File: config.mk
export PLATFORM = asap7
export DESIGN_NAME = ctrl_muldiv_seq
export DESIGN_NICKNAME = d
export VERILOG_FILES = /design/src/rtl/ctrl_muldiv_seq.sv
export SDC_FILE = /design/constraint.sdc
export NUM_CORES = 1
export LEC_CHECK = 0
export ABC_AREA = 1
export BUFFER_PORTS_ARGS = -buffer_cell BUFx2_ASAP7_75t_R
export CORE_UTILIZATION = 60
export CORNER = BC
export DETAILED_ROUTE_END_ITERATION = 7
export GPL_ROUTABILITY_DRIVEN = 0
export PLACE_DENSITY_LB_ADDON = 0.3
export SLEW_MARGIN = 20
export SYNTH_ARGS = -nofsm -noshare
export SYNTH_HDL_FRONTEND = slang
export SYNTH_SLANG_ARGS = --single-unit
File: constraint.sdc
# times in ps, capacitances in fF
create_clock -name clk -period 390 [get_ports clk]
set_clock_uncertainty 20 [all_clocks]
set_input_delay 19.5 -clock clk [delete_from_list [all_inputs] [get_ports clk]]
set_output_delay 19.5 -clock clk [all_outputs]
set_load 5 [all_outputs]
File: src/rtl/ctrl_muldiv_seq.sv
// Multi-cycle shift-add multiplier / restoring divider that stalls the pipeline.
// Define MULDIV_SIGNED_EN for two's-complement operands with a FIX sign pass.
module ctrl_muldiv_seq #(
   parameter int WIDTH = 16
) (
   input  logic               clk,
   input  logic               rst,
   input  logic               start,
   input  logic               op,
   input  logic [WIDTH-1:0]   a,
   input  logic [WIDTH-1:0]   b,
   input  logic               halt_sys,
   input  logic               flush,
   output logic               stall,
   output logic               busy,
   output logic               done,
   output logic [2*WIDTH-1:0] result,
   output logic               div0,
   output logic               overflow
);

   localparam int W  = WIDTH;
   localparam int CW = $clog2(WIDTH + 1);
   localparam logic [CW-1:0]  LAST   = CW'(WIDTH - 1);
   localparam logic [CW-1:0]  ONE_C  = CW'(1);
   localparam logic [W-1:0]   ONE_W  = W'(1);
   localparam logic [2*W-1:0] ONE_2W = (2*W)'(1);

`ifdef MULDIV_SIGNED_EN
   typedef enum logic [1:0] {IDLE, CALC, FIX, DONE} state_t;
`else
   typedef enum logic [1:0] {IDLE, CALC, DONE} state_t;
`endif

   state_t         state_q, state_d;
   logic [CW-1:0]  count_q, count_d;
   logic [2*W-1:0] acc_q, acc_d;
   logic [W-1:0]   b_q, b_d;
   logic           op_q, op_d;
   logic [2*W-1:0] result_q, result_d;
   logic           done_q, done_d;
   logic           busy_q, busy_d;
   logic           div0_q, div0_d;
   logic           ovf_q, ovf_d;

   logic [W-1:0]   a_mag, b_mag;
   logic [W:0]     mul_sum;
   logic [2*W-1:0] mul_nxt;
   logic [W:0]     rem_sh;
   logic [W+1:0]   div_diff;
   logic [2*W-1:0] div_nxt;
   logic [2*W-1:0] acc_nxt;

`ifdef MULDIV_SIGNED_EN
   logic           sign_q_q, sign_q_d;
   logic           sign_r_q, sign_r_d;
   logic [2*W-1:0] prod_f;
   logic [W-1:0]   hi_f, lo_f;
   logic           fix_ovf;

   assign a_mag = a[W-1] ? (~a + ONE_W) : a;
   assign b_mag = b[W-1] ? (~b + ONE_W) : b;

   // Quotient/product take sign_q, remainder takes the dividend sign.
   always_comb begin
      prod_f  = sign_q_q ? (~acc_q + ONE_2W) : acc_q;
      hi_f    = prod_f[2*W-1:W];
      lo_f    = prod_f[W-1:0];
      fix_ovf = (hi_f != {W{lo_f[W-1]}});
      if (op_q) begin
         hi_f    = sign_r_q ? (~acc_q[2*W-1:W] + ONE_W) : acc_q[2*W-1:W];
         lo_f    = sign_q_q ? (~acc_q[W-1:0] + ONE_W) : acc_q[W-1:0];
         fix_ovf = ~sign_q_q & acc_q[W-1];
      end
   end
`else
   assign a_mag = a;
   assign b_mag = b;
`endif

   always_comb begin
      mul_sum  = {1'b0, acc_q[2*W-1:W]} + {1'b0, (acc_q[0] ? b_q : '0)};
      mul_nxt  = {mul_sum, acc_q[W-1:1]};
      rem_sh   = acc_q[2*W-1:W-1];
      div_diff = {1'b0, rem_sh} - {2'b00, b_q};
      div_nxt  = div_diff[W+1] ? {rem_sh[W-1:0], acc_q[W-2:0], 1'b0}
                               : {div_diff[W-1:0], acc_q[W-2:0], 1'b1};
      acc_nxt  = op_q ? div_nxt : mul_nxt;
   end

   always_comb begin
      state_d  = state_q;
      count_d  = count_q;
      acc_d    = acc_q;
      b_d      = b_q;
      op_d     = op_q;
      result_d = result_q;
      done_d   = 1'b0;
      div0_d   = div0_q;
      ovf_d    = ovf_q;
`ifdef MULDIV_SIGNED_EN
      sign_q_d = sign_q_q;
      sign_r_d = sign_r_q;
`endif
      if (flush) begin
         state_d = IDLE;
      end else if (halt_sys) begin
         done_d = done_q;
      end else begin
         unique case (state_q)
            IDLE: begin
               if (start) begin
                  op_d    = op;
                  count_d = '0;
                  b_d     = b_mag;
                  acc_d   = {{W{1'b0}}, a_mag};
`ifdef MULDIV_SIGNED_EN
                  sign_q_d = a[W-1] ^ b[W-1];
                  sign_r_d = a[W-1];
`endif
                  if (op && (b == '0)) begin
                     state_d  = DONE;
                     done_d   = 1'b1;
                     result_d = {a, {W{1'b1}}};
                     div0_d   = 1'b1;
                     ovf_d    = 1'b0;
                  end else begin
                     state_d = CALC;
                  end
               end
            end
            CALC: begin
               count_d = count_q + ONE_C;
               acc_d   = acc_nxt;
               if (count_q == LAST) begin
`ifdef MULDIV_SIGNED_EN
                  state_d = FIX;
`else
                  state_d  = DONE;
                  done_d   = 1'b1;
                  result_d = acc_nxt;
                  div0_d   = 1'b0;
                  ovf_d    = ~op_q & (acc_nxt[2*W-1:W] != '0);
`endif
               end
            end
`ifdef MULDIV_SIGNED_EN
            FIX: begin
               state_d  = DONE;
               done_d   = 1'b1;
               result_d = {hi_f, lo_f};
               div0_d   = 1'b0;
               ovf_d    = fix_ovf;
            end
`endif
            DONE: state_d = IDLE;
            default: state_d = IDLE;
         endcase
      end
      busy_d = (state_d != IDLE);
   end

   always_ff @(posedge clk or posedge rst) begin
      if (rst) begin
         state_q  <= IDLE;
         count_q  <= '0;
         acc_q    <= '0;
         b_q      <= '0;
         op_q     <= 1'b0;
         result_q <= '0;
         done_q   <= 1'b0;
         busy_q   <= 1'b0;
         div0_q   <= 1'b0;
         ovf_q    <= 1'b0;
`ifdef MULDIV_SIGNED_EN
         sign_q_q <= 1'b0;
         sign_r_q <= 1'b0;
`endif
      end else begin
         state_q  <= state_d;
         count_q  <= count_d;
         acc_q    <= acc_d;
         b_q      <= b_d;
         op_q     <= op_d;
         result_q <= result_d;
         done_q   <= done_d;
         busy_q   <= busy_d;
         div0_q   <= div0_d;
         ovf_q    <= ovf_d;
`ifdef MULDIV_SIGNED_EN
         sign_q_q <= sign_q_d;
         sign_r_q <= sign_r_d;
`endif
      end
   end

   // Stall in the issue cycle so stage one holds the operands.
   assign stall = ((state_q == IDLE) & start & ~flush)
                | (state_q == CALC)
`ifdef MULDIV_SIGNED_EN
                | (state_q == FIX)
`endif
                ;

   assign busy     = busy_q;
   assign done     = done_q;
   assign result   = result_q;
   assign div0     = div0_q;
   assign overflow = ovf_q;

endmodule

After elaboration in Yosys (flattened, before gate mapping)
Cells that the tools add are included.
- input port bits: 38
- flip-flop bits (word level): 92
- output and inout port bits: 37
- add/sub/neg operators: 3
- mux-type cells: 31
- reductions and logical operators: 9
- bitwise logic cells: 7
- equality and inequality tests: 6
- operator list (kind ; number):
    $mux W32 ; 6
    $pmux W32 S2 ; 2
    $sub A17 B16 Y18 ; 1
    $add A16 B16 Y17 ; 1
    $logic_not A16 Y1 ; 1
    $mux W16 ; 1
    $reduce_bool A16 Y1 ; 1
    $mux W1 ; 11
    $mux W2 ; 5
    $pmux W5 S2 ; 1
    $reduce_and A4 Y1 ; 2
    $ne A2 B2 Y1 const B ; 3
    $pmux W1 S2 ; 3
    $reduce_and A6 Y1 ; 1
    $add A5 B1 Y5 const B ; 1
    $eq A5 B4 Y1 const B ; 1
    $mux W5 ; 1
    $pmux W2 S2 ; 1
    $reduce_bool A2 Y1 ; 2
    $and A1 B1 Y1 ; 3
    $not A1 Y1 ; 3
    $eq A2 B1 Y1 const B ; 1
    $logic_not A2 Y1 ; 1
    $ne A2 B1 Y1 const B ; 1
    2 further kinds ; 2

Longest topological paths before layout
Gate-level depths: netlist of run 1.
- word-level depth: 8
- mapped depth: 18
- mapped depth without buffers: 16

Least setup slack after synthesis of run 1
OpenSTA, ideal clock, no wires.
- path kind: reg2reg
- start point: register acc_q[0]
- end point: register ovf_q, in the netlist overflow
- clock period less this slack: 334.4 ps
- cell stages (with the launch flop): 19
- path slack: 55.6 ps
- path buffers: 3
- required time: 354.8 ps
- arrival time: 299.1 ps
- cells stage by stage: DFFASRHQNx1 > BUFx6f > BUFx12f > BUFx6f > NOR3x1 > FAx1 > INVx1 > NAND3x1 > AOI21x1 > AOI21x1 > OAI21x1 > AND2x2 > NOR2x1 > AOI21x1 > NAND2x1 > NOR2x1 > NAND2x1 > OAI21x1 > OAI21x1
- cells in the longest elaborated chain, start to end: 7
- ends and longest elaborated chain (what ; RTL line ; RTL):
    from (decl) ; 37 ; logic [2*W-1:0] acc_q, acc_d;
    from (signal assigned) ; 167 ; acc_q <= '0;
    from (signal assigned) ; 182 ; acc_q <= acc_d;
    $mux W16 ; 82 ; mul_sum = {1'b0, acc_q[2*W-1:W]} + {1'b0, (acc_q[0] ? b_q : '0)};
    $add A16 B16 Y17 ; 82 ;
    $mux W32 ; 88 ; acc_nxt = op_q ? div_nxt : mul_nxt;
    $reduce_bool A16 Y1 ; 143 ; ovf_d = ~op_q & (acc_nxt[2*W-1:W] != '0);
    $and A1 B1 Y1 ; 143 ;
    $mux W1 ; 135 ; if (count_q == LAST) begin
    $pmux W1 S2 ; 110 ; unique case (state_q)
    to (signal assigned) ; 189 ; ovf_q <= ovf_d;
    to (decl) ; 44 ; logic ovf_q, ovf_d;
No other way between the ends. The select of a mux whose other input is x is not followed.
A chain may end at the register's enable or synchronous reset.

Worst setup path in the final report of run 1
- start point: register acc_q[16]
- end point: register ovf_q, in the netlist overflow
- cells in the longest elaborated chain, start to end: 7
- ends and longest elaborated chain (what ; RTL line ; RTL):
    $sub A17 B16 Y18 ; 85 ; div_diff = {1'b0, rem_sh} - {2'b00, b_q};
    $mux W32 ; 86 ; div_nxt = div_diff[W+1] ? {rem_sh[W-1:0], acc_q[W-2:0], 1'b0}
    $mux W32 (*) ; 88 ;
    $reduce_bool A16 Y1 (*) ; 143 ;
    $and A1 B1 Y1 (*) ; 143 ;
    $mux W1 (*) ; 135 ;
    $pmux W1 S2 (*) ; 110 ;
Mark *: on every way between the ends. The rest lies on a longest branch, timed or not. The select of a mux whose other input is x is not followed.

==> impl_summary.txt, run 1 <==
----------------------------------------------------
[Worst hold path]
  Path type of the worst min-delay path ... input port to flip-flop

[Timing]
  Worst-Margin Slew ... 196.1 ps
  Slew margin rel. ... 38.73%
  Final setup violation count ... 0
  Hold Vio Cnt, Final ... 0
  Setup tns final ... 0 ps
  Unrepaired setup endpoints after global routing ... false
  Post-route fraction of the period consumed by the critical path ... 93.32%
  Highest clock rate ... 2748 MHz
  Slew Limit Fails ... 0
  Tmin final ... 363.9 ps

[Clocking]
  Source-to-sink clock delay at the later pin of the worst-skew pair ... 53 ps
  Clock root buffer ... BUFx4
  Clock Pin Slew Worst Setup and Hold Paths ... 25 ps
  Longest Clk Path Bufs ... 2
  # H-tree levels ... 3
  Sink count of the clock tree ... 92
  TritonCTS buffer count ... 9
  CTS-repair resized insts ... 0
  TritonCTS clock tree ... built

[Final layout]
  Fill count ... 994
  Total area of sequential cells ... 34.88 sq um
  Antenna cells ... 0
  Area of the multi-input gates ... 72.14 sq um
  Final instance area ... 141.0 sq um
  Commonest cells after routing, fill and taps aside ... BUFx2 (212), INVx1 (149), NOR2x1 (133), AOI21x1 (99), NAND2x1 (93)
  Leading cell type in the layout, fill and taps excluded ... BUFx2
  Fin util ... 72.91%
  Fraction of final layout cells with drive strength greater than 1 ... 31.09%
  Layout overhead on the synthesized area ... 18.48%
  Final #Nets ... 1296
  Layout Cells excl Fill ... 1363

[Logic synthesis]
  Number of unique standard cell types used by synthesis ... 40
  Synthesis-stage register bit count ... 92
  Post-synthesis share of cell area spent on and, or, nand and nor gates ... 25.22%
  Synth top area share ... 29.31%
  Largest area contributor in the netlist ... DFFASRHQNx1
  Syn Inst Count ... 977
  Adder-cell area share of the yosys netlist ... 0.4534%
  Warning count from the yosys run ... 1
  Prevailing post-synth register cell ... DFFASRHQNx1
  Netlist Area Pre-Place ... 119.0 sq um
  Share of the synthesized netlist area taken by xor and xnor gates ... 6.213%
  Main combinational cell family by area after synthesis ... compound AO/OA/AOI/OAI gates
  Average footprint of a synthesized cell ... 0.1218 sq um
  Cell types with the largest area share after synthesis ... DFFASRHQNx1 (29%), NOR2x1 (9.8%), AOI21x1 (9.7%)
  Area fraction in compound gates after synthesis ... 28.75%
  Portion of the post-synthesis area used by sequential elements ... 29.31%
  Share of synthesized flip-flops with an asynchronous set or reset ... 100.0%

[Power]
  Static leakage power ... 76.95 nW
  Worst IR drop on VDD ... 3223 uV
  Power density over the cells ... 12460 nW/um^2

[Die]
  Core region area ... 193.3 sq um
  Width of the die ... 16.08 microns
  DIE AREA ... 258.6 sq um
  Initial core utilization ... 61.54%
  Num rows ... 51
  Top Ports ... 75
  Y dimension of the die ... 16.08 microns

[Setup path]
  CP required ... 408 ps
  Class of the most critical setup path ... flip-flop to flip-flop
  Library cell contributing the largest single delay on the critical path ... DFFASRHQNx1
  Crit path max-delay family ... compound AO/OA/AOI/OAI gates
  Biggest fanout along the worst timing path ... 13
  Arrival time of data at the critical path endpoint ... 382 ps
  Max stage delay on crit path ... 68 ps
  Cell breakdown of the critical path ... INVx1 > OAI22x1 > AOI21x1 > AOI21x1 > OAI21x1 > AOI21x1 > BUFx3 > AO21x1 > OAI21x1 > NAND2x1 > NOR2x1 > NAND2x1 > OAI21x1 > OAI21x1
  Kind of start point of the critical path ... flip-flop
  Most frequent cell on the critical path ... OAI21x1
  Sum of buffers and inverters on the critical path ... 2
  Critical path capture point type ... flip-flop

[Placement]
  Cell Count Post-Placement ... 1209
  Post-place instance area ... 128.2 sq um
  Port bufs ... 74
  Final HPWL DP ... 2.005 mm

[Route]
  Routed length on M3 ... 1.351 mm
  Wirelength per Cell ... 1.957 microns
  Router iterations before antenna repair ... 4
  M2 layer wirelength in the final routing ... 963 microns
  Drt first-iter violations ... 178
  M4 layer wire length in the routed design ... 293 microns
  Wire length after detailed routing ... 2.667 mm
  Remaining antenna violation count ... 0
  Total via count in the routed design ... 9364
  Remaining design rule violation count ... 0
  Drt via density ... 6.870

[Run]
  Number of violations of the max-capacitance limit ... 0

[Global route]
  Maximum number of pins on one net before global-route repair ... 56
  First-pass GRT wire length ... 4.253 mm
  GR Util All Layers ... 12.61%
  Via count of the first global-routing pass ... 8604
  Gr ovfl total ... 0

[Outcome]
  Status ... finished clean

----------------------------------------------------
-- worst register-to-register path: cells and delay by family, from the launching register on --
family                 cells  stage delay [ps]
DFF                        1               68
buffers and inverters      2               65
and+or+nand+nor            3               37
AOI/OAI and AO/OA          9              161
-- state kept, by name, indices dropped and copies added, names as in the netlist --
name      cells
op_q          1
result       32
b_q          16
busy          1
state_q       2
count_q       5
overflow      1
done          1
acc_q        32
div0          1
-- synth_stat cells, types with 2 or more instances --
master,instances
INVx1,150
NOR2x1,133
AOI21x1,99
NAND2x1,93
DFFASRHQNx1,92
AO21x1,84
OAI21x1,58
XOR2x2,40
BUFx2,32
OA21x2,30
AND2x2,22
NAND3x1,17
AOI22x1,16
OA211x2,14
BUFx3,11
OR2x2,11
INVx2,10
AND3x1,9
BUFx6f,7
NOR3x1,7
NOR2x2,6
OAI22x1,5
XNOR2x2,5
AOI211x1,3
OR4x1,3
OR5x1,3
AND2x4,2
FAx1,2
NAND2x2,2
-- worst paths after layout --
path / from / to / slack (ps) / cells past startpoint
worst max-delay path: acc_q[16] / overflow / 26 / 14
worst min-delay path: a[3] / acc_q[3] / 3 / 5
worst max register to register: acc_q[16] / overflow / 26 / 14
worst min register to register: count_q[4] / count_q[4] / 20 / 1
max in group asynchronous: rst / acc_q[22] / 245 / 5
min in group asynchronous: rst / count_q[0] / 8 / 4
-- repair_timing --
action | 4_1_cts | 5_1_grt
hold endpoints to repair | 109 | 2
hold buffers | 137 | 1
setup buffers | 0 | 0
-- report_power, final --
group,leakage (nW),internal (W),switching [W]
Clock,1.50,0.0000887,0.000150
Sequential,10.5,0.000424,0.0000888
Combinational,64.9,0.000415,0.000590
-- cell type report --
type / instances / area share, %
clock inverters: 6 / 1.065
well taps: 102 / 2.110
tie cells: 92 / 2.855
inverters: 161 / 5.130
repair buffers: 229 / 12.10
clock buffers: 10 / 0.8171
multi-input cells: 671 / 51.18
flip-flops and latches: 92 / 24.74
-- logic make-up after synthesis --
group	after synthesis
AOI/OAI and AO/OA	311
and+or+nand+nor	311
buffers and inverters	213
DFF	92
xor gates and xnor gates	46
adders and majority gates	3
other	1
-- per-stage QoR --
step           power [W]  setup WS [ps]  hold WS, ps
4_1_cts         0.001749          32.82       0.6277
3_3_place_gp    0.001457          37.19        16.95
5_1_grt         0.001809          16.55       0.3337
6_report        0.001756          26.05        2.936
3_5_place_dp    0.001464          35.85        17.15
2_1_floorplan   0.001347          55.64        2.292
-- per-layer routing --
layer / global-route usage [%] / up-vias
M7: 0 / -
M6: 0 / 0
M5: 2.173 / 2
M4: 2.922 / 67
M3: 26.63 / 597
M2: 29.37 / 5112
M1: - / 3586
(Power assumes the default switching activity.)
==> run 2: changes to the inputs <==
--- a/config.mk
+++ b/config.mk
@@ -6,10 +6,10 @@
 export NUM_CORES = 1
 export LEC_CHECK = 0
 export ABC_AREA = 1
-export BUFFER_PORTS_ARGS = -buffer_cell BUFx2_ASAP7_75t_R
 export CORE_UTILIZATION = 60
 export CORNER = BC
 export DETAILED_ROUTE_END_ITERATION = 7
+export DONT_BUFFER_PORTS = 1
 export GPL_ROUTABILITY_DRIVEN = 0
 export PLACE_DENSITY_LB_ADDON = 0.3
 export SLEW_MARGIN = 20
==> impl_summary.txt, run 2 (same netlist as run 1, synthesis figures left out) <==
----------------------------------------------------
[Clocking]
  Longest Clk Path Bufs ... 2 (unchanged)
  TritonCTS buffer count ... 9 (unchanged)
  Clock Pin Slew Worst Setup and Hold Paths ... 28 ps (+3 ps)
  Sink count of the clock tree ... 92 (unchanged)
  # H-tree levels ... 3 (unchanged)
  Source-to-sink clock delay at the later pin of the worst-skew pair ... 53 ps (about the same)
  TritonCTS clock tree ... built
  CTS-repair resized insts ... 0 (unchanged)
  Clock root buffer ... BUFx4

[Timing]
  Setup tns final ... 0 ps (unchanged)
  Slew margin rel. ... 34.98% (-3.8 points)
  Tmin final ... 369.2 ps (+5.244 ps)
  Hold Vio Cnt, Final ... 1 (+1)
  Worst-case hold slack ... -0.2588 ps (-3.195 ps)
  Final setup violation count ... 0 (unchanged)
  Slew Limit Fails ... 0 (unchanged)
  Post-route fraction of the period consumed by the critical path ... 94.66% (+1.3 points)
  Unrepaired setup endpoints after global routing ... false
  Highest clock rate ... 2709 MHz (-1.4%)
  Worst-Margin Slew ... 208.1 ps (+12.01 ps)

[Route]
  Drt first-iter violations ... 224 (+26%)
  Remaining antenna violation count ... 0 (unchanged)
  Wirelength per Cell ... 2.045 microns (+4.5%)
  Router iterations before antenna repair ... 4 (unchanged)
  Remaining design rule violation count ... 0 (unchanged)
  M2 layer wirelength in the final routing ... 962 microns (-0.10%)
  M4 layer wire length in the routed design ... 302 microns (+3.1%)
  Routed length on M3 ... 1.424 mm (+5.4%)
  Wire length after detailed routing ... 2.748 mm (+3.0%)
  Drt via density ... 7.051 (+2.6%)
  Total via count in the routed design ... 9477 (+1.2%)

[Setup path]
  R2R depth ... 16 (+2)
  Kind of start point of the critical path ... flip-flop
  Worst flop-to-flop path endpoint ... result[20]
  CP required ... 421 ps (+13 ps)
  Capturing element of the worst setup path ... result[20]
  Arrival time of data at the critical path endpoint ... 400 ps (+18 ps)
  Critical path capture point type ... flip-flop
  Flop2flop setup slack ... 21 ps (-5 ps)
  Biggest fanout along the worst timing path ... 14 (+1)
  Worst setup path start ... acc_q[19]
  Worst r2r src ... acc_q[19]
  Class of the most critical setup path ... flip-flop to flip-flop

[Final layout]
  Final #Nets ... 1277 (-1.5%)
  Antenna cells ... 0 (unchanged)
  Commonest cells after routing, fill and taps aside ... BUFx2 (188), INVx1 (149), NOR2x1 (133), AOI21x1 (99), NAND2x1 (93)
  Fin util ... 72.29% (-0.62 points)
  Fraction of final layout cells with drive strength greater than 1 ... 30.03% (-1.1 points)
  Leading cell type in the layout, fill and taps excluded ... BUFx2
  Layout overhead on the synthesized area ... 17.48%
  Fill count ... 936 (-5.8%)

[Die]
  Y dimension of the die ... 16.08 microns (unchanged)
  Width of the die ... 16.08 microns (unchanged)
  DIE AREA ... 258.6 sq um (unchanged)
  Core region area ... 193.3 sq um (unchanged)
  Num rows ... 51 (unchanged)
  Top Ports ... 75 (unchanged)
  Initial core utilization ... 61.54% (unchanged)

[Global route]
  Via count of the first global-routing pass ... 8590 (-0.16%)
  GR Util All Layers ... 12.88% (+0.27 points)
  Gr ovfl total ... 0 (unchanged)
  Maximum number of pins on one net before global-route repair ... 58 (+3.6%)
  First-pass GRT wire length ... 4.342 mm (+2.1%)

[Power]
  Power density over the cells ... 12380 nW/um^2 (-0.61%)
  Worst IR drop on VDD ... 3589 uV (+11%)
  Static leakage power ... 76.89 nW (about the same)

[Run]
  Number of violations of the max-capacitance limit ... 0 (unchanged)

[Placement]
  Final HPWL DP ... 1.992 mm (-0.69%)
  Port bufs ... 0 (-100%)

[Outcome]
  Failing checks ... hold timing
  Status ... finished, violations left

[Worst hold path]
  Path type of the worst min-delay path ... input port to flip-flop

----------------------------------------------------
run 2: worst min-delay path by stage:
stage / startpoint / to / slack (ps) / cells past startpoint
final: start / count_q[4] / -0.3 / 4
after global routing: a[12] / acc_q[12] / 0.9 / 5
after CTS: start / count_q[3] / 0.9 / 6
after detailed placement: a[12] / result[28] / 4 / 2
after global placement: a[3] / result[19] / 3 / 2
after floorplan: a[0] / acc_q[0] / 2 / 2
run 2: worst max-delay path: stages (launching register included):
cell         delay [ps]
DFFASRHQNx1          71
INVx3                16
NAND2x2              12
INVx1                10
AOI21x1              19
INVx2                 8
AOI21x1              17
OAI21x1              13
AOI21x1              50
BUFx3                28
NAND2x1               8
AOI21x1              14
NOR2x1               13
AO21x1               21
BUFx2                14
AO21x1               15
BUFx2                13
run 2: layer usage:
layer / vias up / global-route usage [%] / part of all wire [%]
M6: 0 / 0 / 0
M3: 684 / 27.37 / 52
M4: 69 / 2.033 / 11
M5: 0 / 2.173 / 2.1
M1: 3547 / - / -
M7: - / 0 / 0
M2: 5177 / 30.70 / 35
run 2: power by group:
group / switching [W] / total (W) / internal, W
Combinational: 0.000589 / 0.000983 / 0.000394
Clock: 0.000160 / 0.000237 / 0.0000772
Sequential: 0.0000870 / 0.000511 / 0.000424
Total: 0.000836 / 0.00173 / 0.000895
run 2: final cells by class:
type                    instances  area [sq um]  area share (%)
clock buffers                   9        0.9185          0.6572
clock inverters                 7         1.677           1.200
inverters                     161         7.232           5.174
multi-input cells             671         72.14           51.62
flip-flops and latches         92         34.88           24.95
well taps                     102         2.974           2.128
tie cells                      92         4.024           2.879
repair buffers                210         15.92           11.39
run 2: what timing repair did:
item / 4_1_cts / 5_1_grt
setup buffers: 0 / 6
endpoints found under the hold margin: 112 / 0
endpoints found under the setup margin: 0 / 1
hold buffers: 188 / 0
run 2: through the flow:
stage	setup slack (ps)	total power [W]	cell area (sq um)	instances
floorplan	55.64	0.001347	123.0	1068
finish	20.81	0.001731	139.8	1344
global placement	37.13	0.001395	122.8	1134
CTS	17.00	0.001714	139.1	1338
global route	8.560	0.001779	139.8	1344
detailed placement	35.38	0.001401	122.8	1134
==> run 3: changes to the inputs <==
--- a/config.mk
+++ b/config.mk
@@ -6,7 +6,9 @@
 export NUM_CORES = 1
 export LEC_CHECK = 0
 export ABC_AREA = 1
-export CORE_UTILIZATION = 60
+export CELL_PAD_IN_SITES_DETAIL_PLACEMENT = 0
+export CELL_PAD_IN_SITES_GLOBAL_PLACEMENT = 1
+export CORE_UTILIZATION = 51
 export CORNER = BC
 export DETAILED_ROUTE_END_ITERATION = 7
 export DONT_BUFFER_PORTS = 1
==> impl_summary.txt, run 3 (same netlist as run 1, synthesis figures left out) <==
----------------------------------------------------
[Outcome]
  Status ... finished, violations left
  Failing checks ... hold timing

[Die]
  Y dimension of the die ... 17.27 microns (+7.4%)
  Initial core utilization ... 51.67% (-9.9 points)
  Width of the die ... 17.27 microns (+7.4%)
  Core region area ... 230.2 sq um (+19%)
  DIE AREA ... 298.4 sq um (+15%)
  Num rows ... 56 (+9.8%)
  Top Ports ... 75 (unchanged)

[Placement]
  Port bufs ... 0 (unchanged)
  Final HPWL DP ... 2.124 mm (+6.7%)
  Post-place instance area ... 123.6 sq um (+0.59%)

[Route]
  Drt first-iter violations ... 192 (-14%)
  Wire length after detailed routing ... 2.782 mm (+1.2%)
  Router iterations before antenna repair ... 4 (unchanged)
  Total via count in the routed design ... 9161 (-3.3%)
  Drt via density ... 6.771 (-4.0%)
  Remaining antenna violation count ... 0 (unchanged)
  Remaining design rule violation count ... 0 (unchanged)
  Wirelength per Cell ... 2.056 microns (+0.56%)

[Timing]
  Slew margin rel. ... 38.58% (+3.6 points)
  Unrepaired setup endpoints after global routing ... false
  Worst-case hold slack ... -2.897 ps (-2.638 ps)
  Final setup violation count ... 0 (unchanged)
  Post-route fraction of the period consumed by the critical path ... 95.71% (+1.0 points)
  Hold Vio Cnt, Final ... 1 (unchanged)
  Setup tns final ... 0 ps (unchanged)
  Highest clock rate ... 2679 MHz (-1.1%)
  Tmin final ... 373.3 ps (+4.076 ps)
  Worst-Margin Slew ... 196.6 ps (-11.52 ps)
  Slew Limit Fails ... 0 (unchanged)

[Clocking]
  # H-tree levels ... 3 (unchanged)
  Longest Clk Path Bufs ... 2 (unchanged)
  Clock Pin Slew Worst Setup and Hold Paths ... 28 ps (about the same)
  TritonCTS clock tree ... built
  Sink count of the clock tree ... 92 (unchanged)
  TritonCTS buffer count ... 9 (unchanged)
  Clock root buffer ... BUFx4
  Source-to-sink clock delay at the later pin of the worst-skew pair ... 54 ps (about the same)

[Final layout]
  Commonest cells after routing, fill and taps aside ... BUFx2 (188), INVx1 (149), NOR2x1 (133), AOI21x1 (99), NAND2x1 (93)
  Final #Nets ... 1276 (-0.078%)
  Final instance area ... 139.7 sq um (about the same)
  Antenna cells ... 0 (unchanged)
  Fraction of final layout cells with drive strength greater than 1 ... 29.98% (-0.056 points)
  Leading cell type in the layout, fill and taps excluded ... BUFx2
  Layout overhead on the synthesized area ... 17.46% (about the same)

[Global route]
  Maximum number of pins on one net before global-route repair ... 55 (-5.2%)
  Via count of the first global-routing pass ... 8420 (-2.0%)
  First-pass GRT wire length ... 4.371 mm (+0.67%)
  GR Util All Layers ... 11.42% (-1.5 points)
  Gr ovfl total ... 0 (unchanged)

[Setup path]
  Kind of start point of the critical path ... flip-flop
  Flop2flop setup slack ... 17 ps (-4 ps)
  CP required ... 419 ps (-2 ps)
  Critical path capture point type ... flip-flop
  Class of the most critical setup path ... flip-flop to flip-flop
  Biggest fanout along the worst timing path ... 17 (+3)
  Capturing element of the worst setup path ... result[31]
  R2R depth ... 16 (unchanged)
  Worst setup path start ... acc_q[0]
  Worst r2r src ... acc_q[0]
  Worst flop-to-flop path endpoint ... result[31]
  Arrival time of data at the critical path endpoint ... 402 ps (+2 ps)

[Power]
  Static leakage power ... 76.49 nW (-0.51%)
  Worst IR drop on VDD ... 3903 uV (+8.7%)
  Power density over the cells ... 12250 nW/um^2 (-1.1%)

[Worst hold path]
  Depth of the worst hold-timing path ... 4 (unchanged)
  Path type of the worst min-delay path ... input port to flip-flop

[Run]
  Number of violations of the max-capacitance limit ... 0 (unchanged)

----------------------------------------------------
==> run 3: changes by cell type in the layout (fill, tap and decap cells not counted), sizes merged <==
cell  previous run  this run
BUF            219       218
==> run 3: where the power goes <==
| part | internal, W | switching [W] |
|---|---|---|
| Clock | 0.0000727 | 0.000151 |
| Combinational | 0.000393 | 0.000588 |
| Sequential | 0.000424 | 0.0000845 |
==> run 3: layer usage <==
metal	up-vias	global-route usage, %	wire [microns]
M7	-	0	0
M6	0	0	0
M5	0	1.644	48
M4	64	2.357	226
M3	465	24.64	1449
M2	5086	26.61	1057
M1	3546	-	-
==> run 3: worst max-delay path, cell delays in order (launching register included) <==
cell and delay (ps):
DFFASRHQNx1 67, BUFx6f 28, NOR2x1 26, XOR2x2 36
NOR2x1 14, NAND2x1 15, INVx1 10, NAND3x1 16
INVx1 15, OAI21x1 12, AOI21x1 12, AOI21x1 14
OR2x2 20, OAI21x1 9, BUFx2 16, AO21x1 14
BUFx2 13
==> run 3: area by class of cell <==
cell class	count	area (sq um)
Fill cell	1309	90.50
Tie cell	92	4.024
Tap cell	112	3.266
Clock inverter	7	1.575
Sequential cell	92	34.88
Multi-Input combinational cell	671	72.14
Timing Repair Buffer	209	15.72
Inverter	161	7.232
Clock buffer	9	0.9185
==> run 3: worst min-delay path by stage <==
| stage | start | endpoint | slack (ps) |
|---|---|---|---|
| 3_3_place_gp | a[3] | result[19] | 4 |
| 2_1_floorplan | a[0] | acc_q[0] | 2 |
| 5_1_grt | a[6] | acc_q[6] | 0.7 |
| 6_report | start | count_q[4] | -3 |
| 4_1_cts | start | count_q[3] | 1 |
| 3_5_place_dp | a[3] | result[19] | 4 |
==> run 3: timing repair <==
action	4_1_cts	5_1_grt
resized for setup	0	0
setup buffers	0	0
hold buffers	188	0
hold endpoints to repair	110	0
==> run 3: through the flow <==
| stage | hold slack, ps | cells | setup WS (ps) | util (%) | total power (W) |
|---|---|---|---|---|---|
| floorplan | 2.292 | 1068 | 55.64 | - | 0.001347 |
| global placement | 3.506 | 1149 | 39.03 | 53.66 | 0.001407 |
| detailed placement | 3.702 | 1149 | 38.61 | 53.66 | 0.001409 |
| CTS | 1.213 | 1353 | 23.83 | 60.70 | 0.001710 |
| global route | 0.6790 | 1353 | 6.368 | 60.70 | 0.001767 |
| finish | -2.897 | 1353 | 16.73 | 60.70 | 0.001712 |
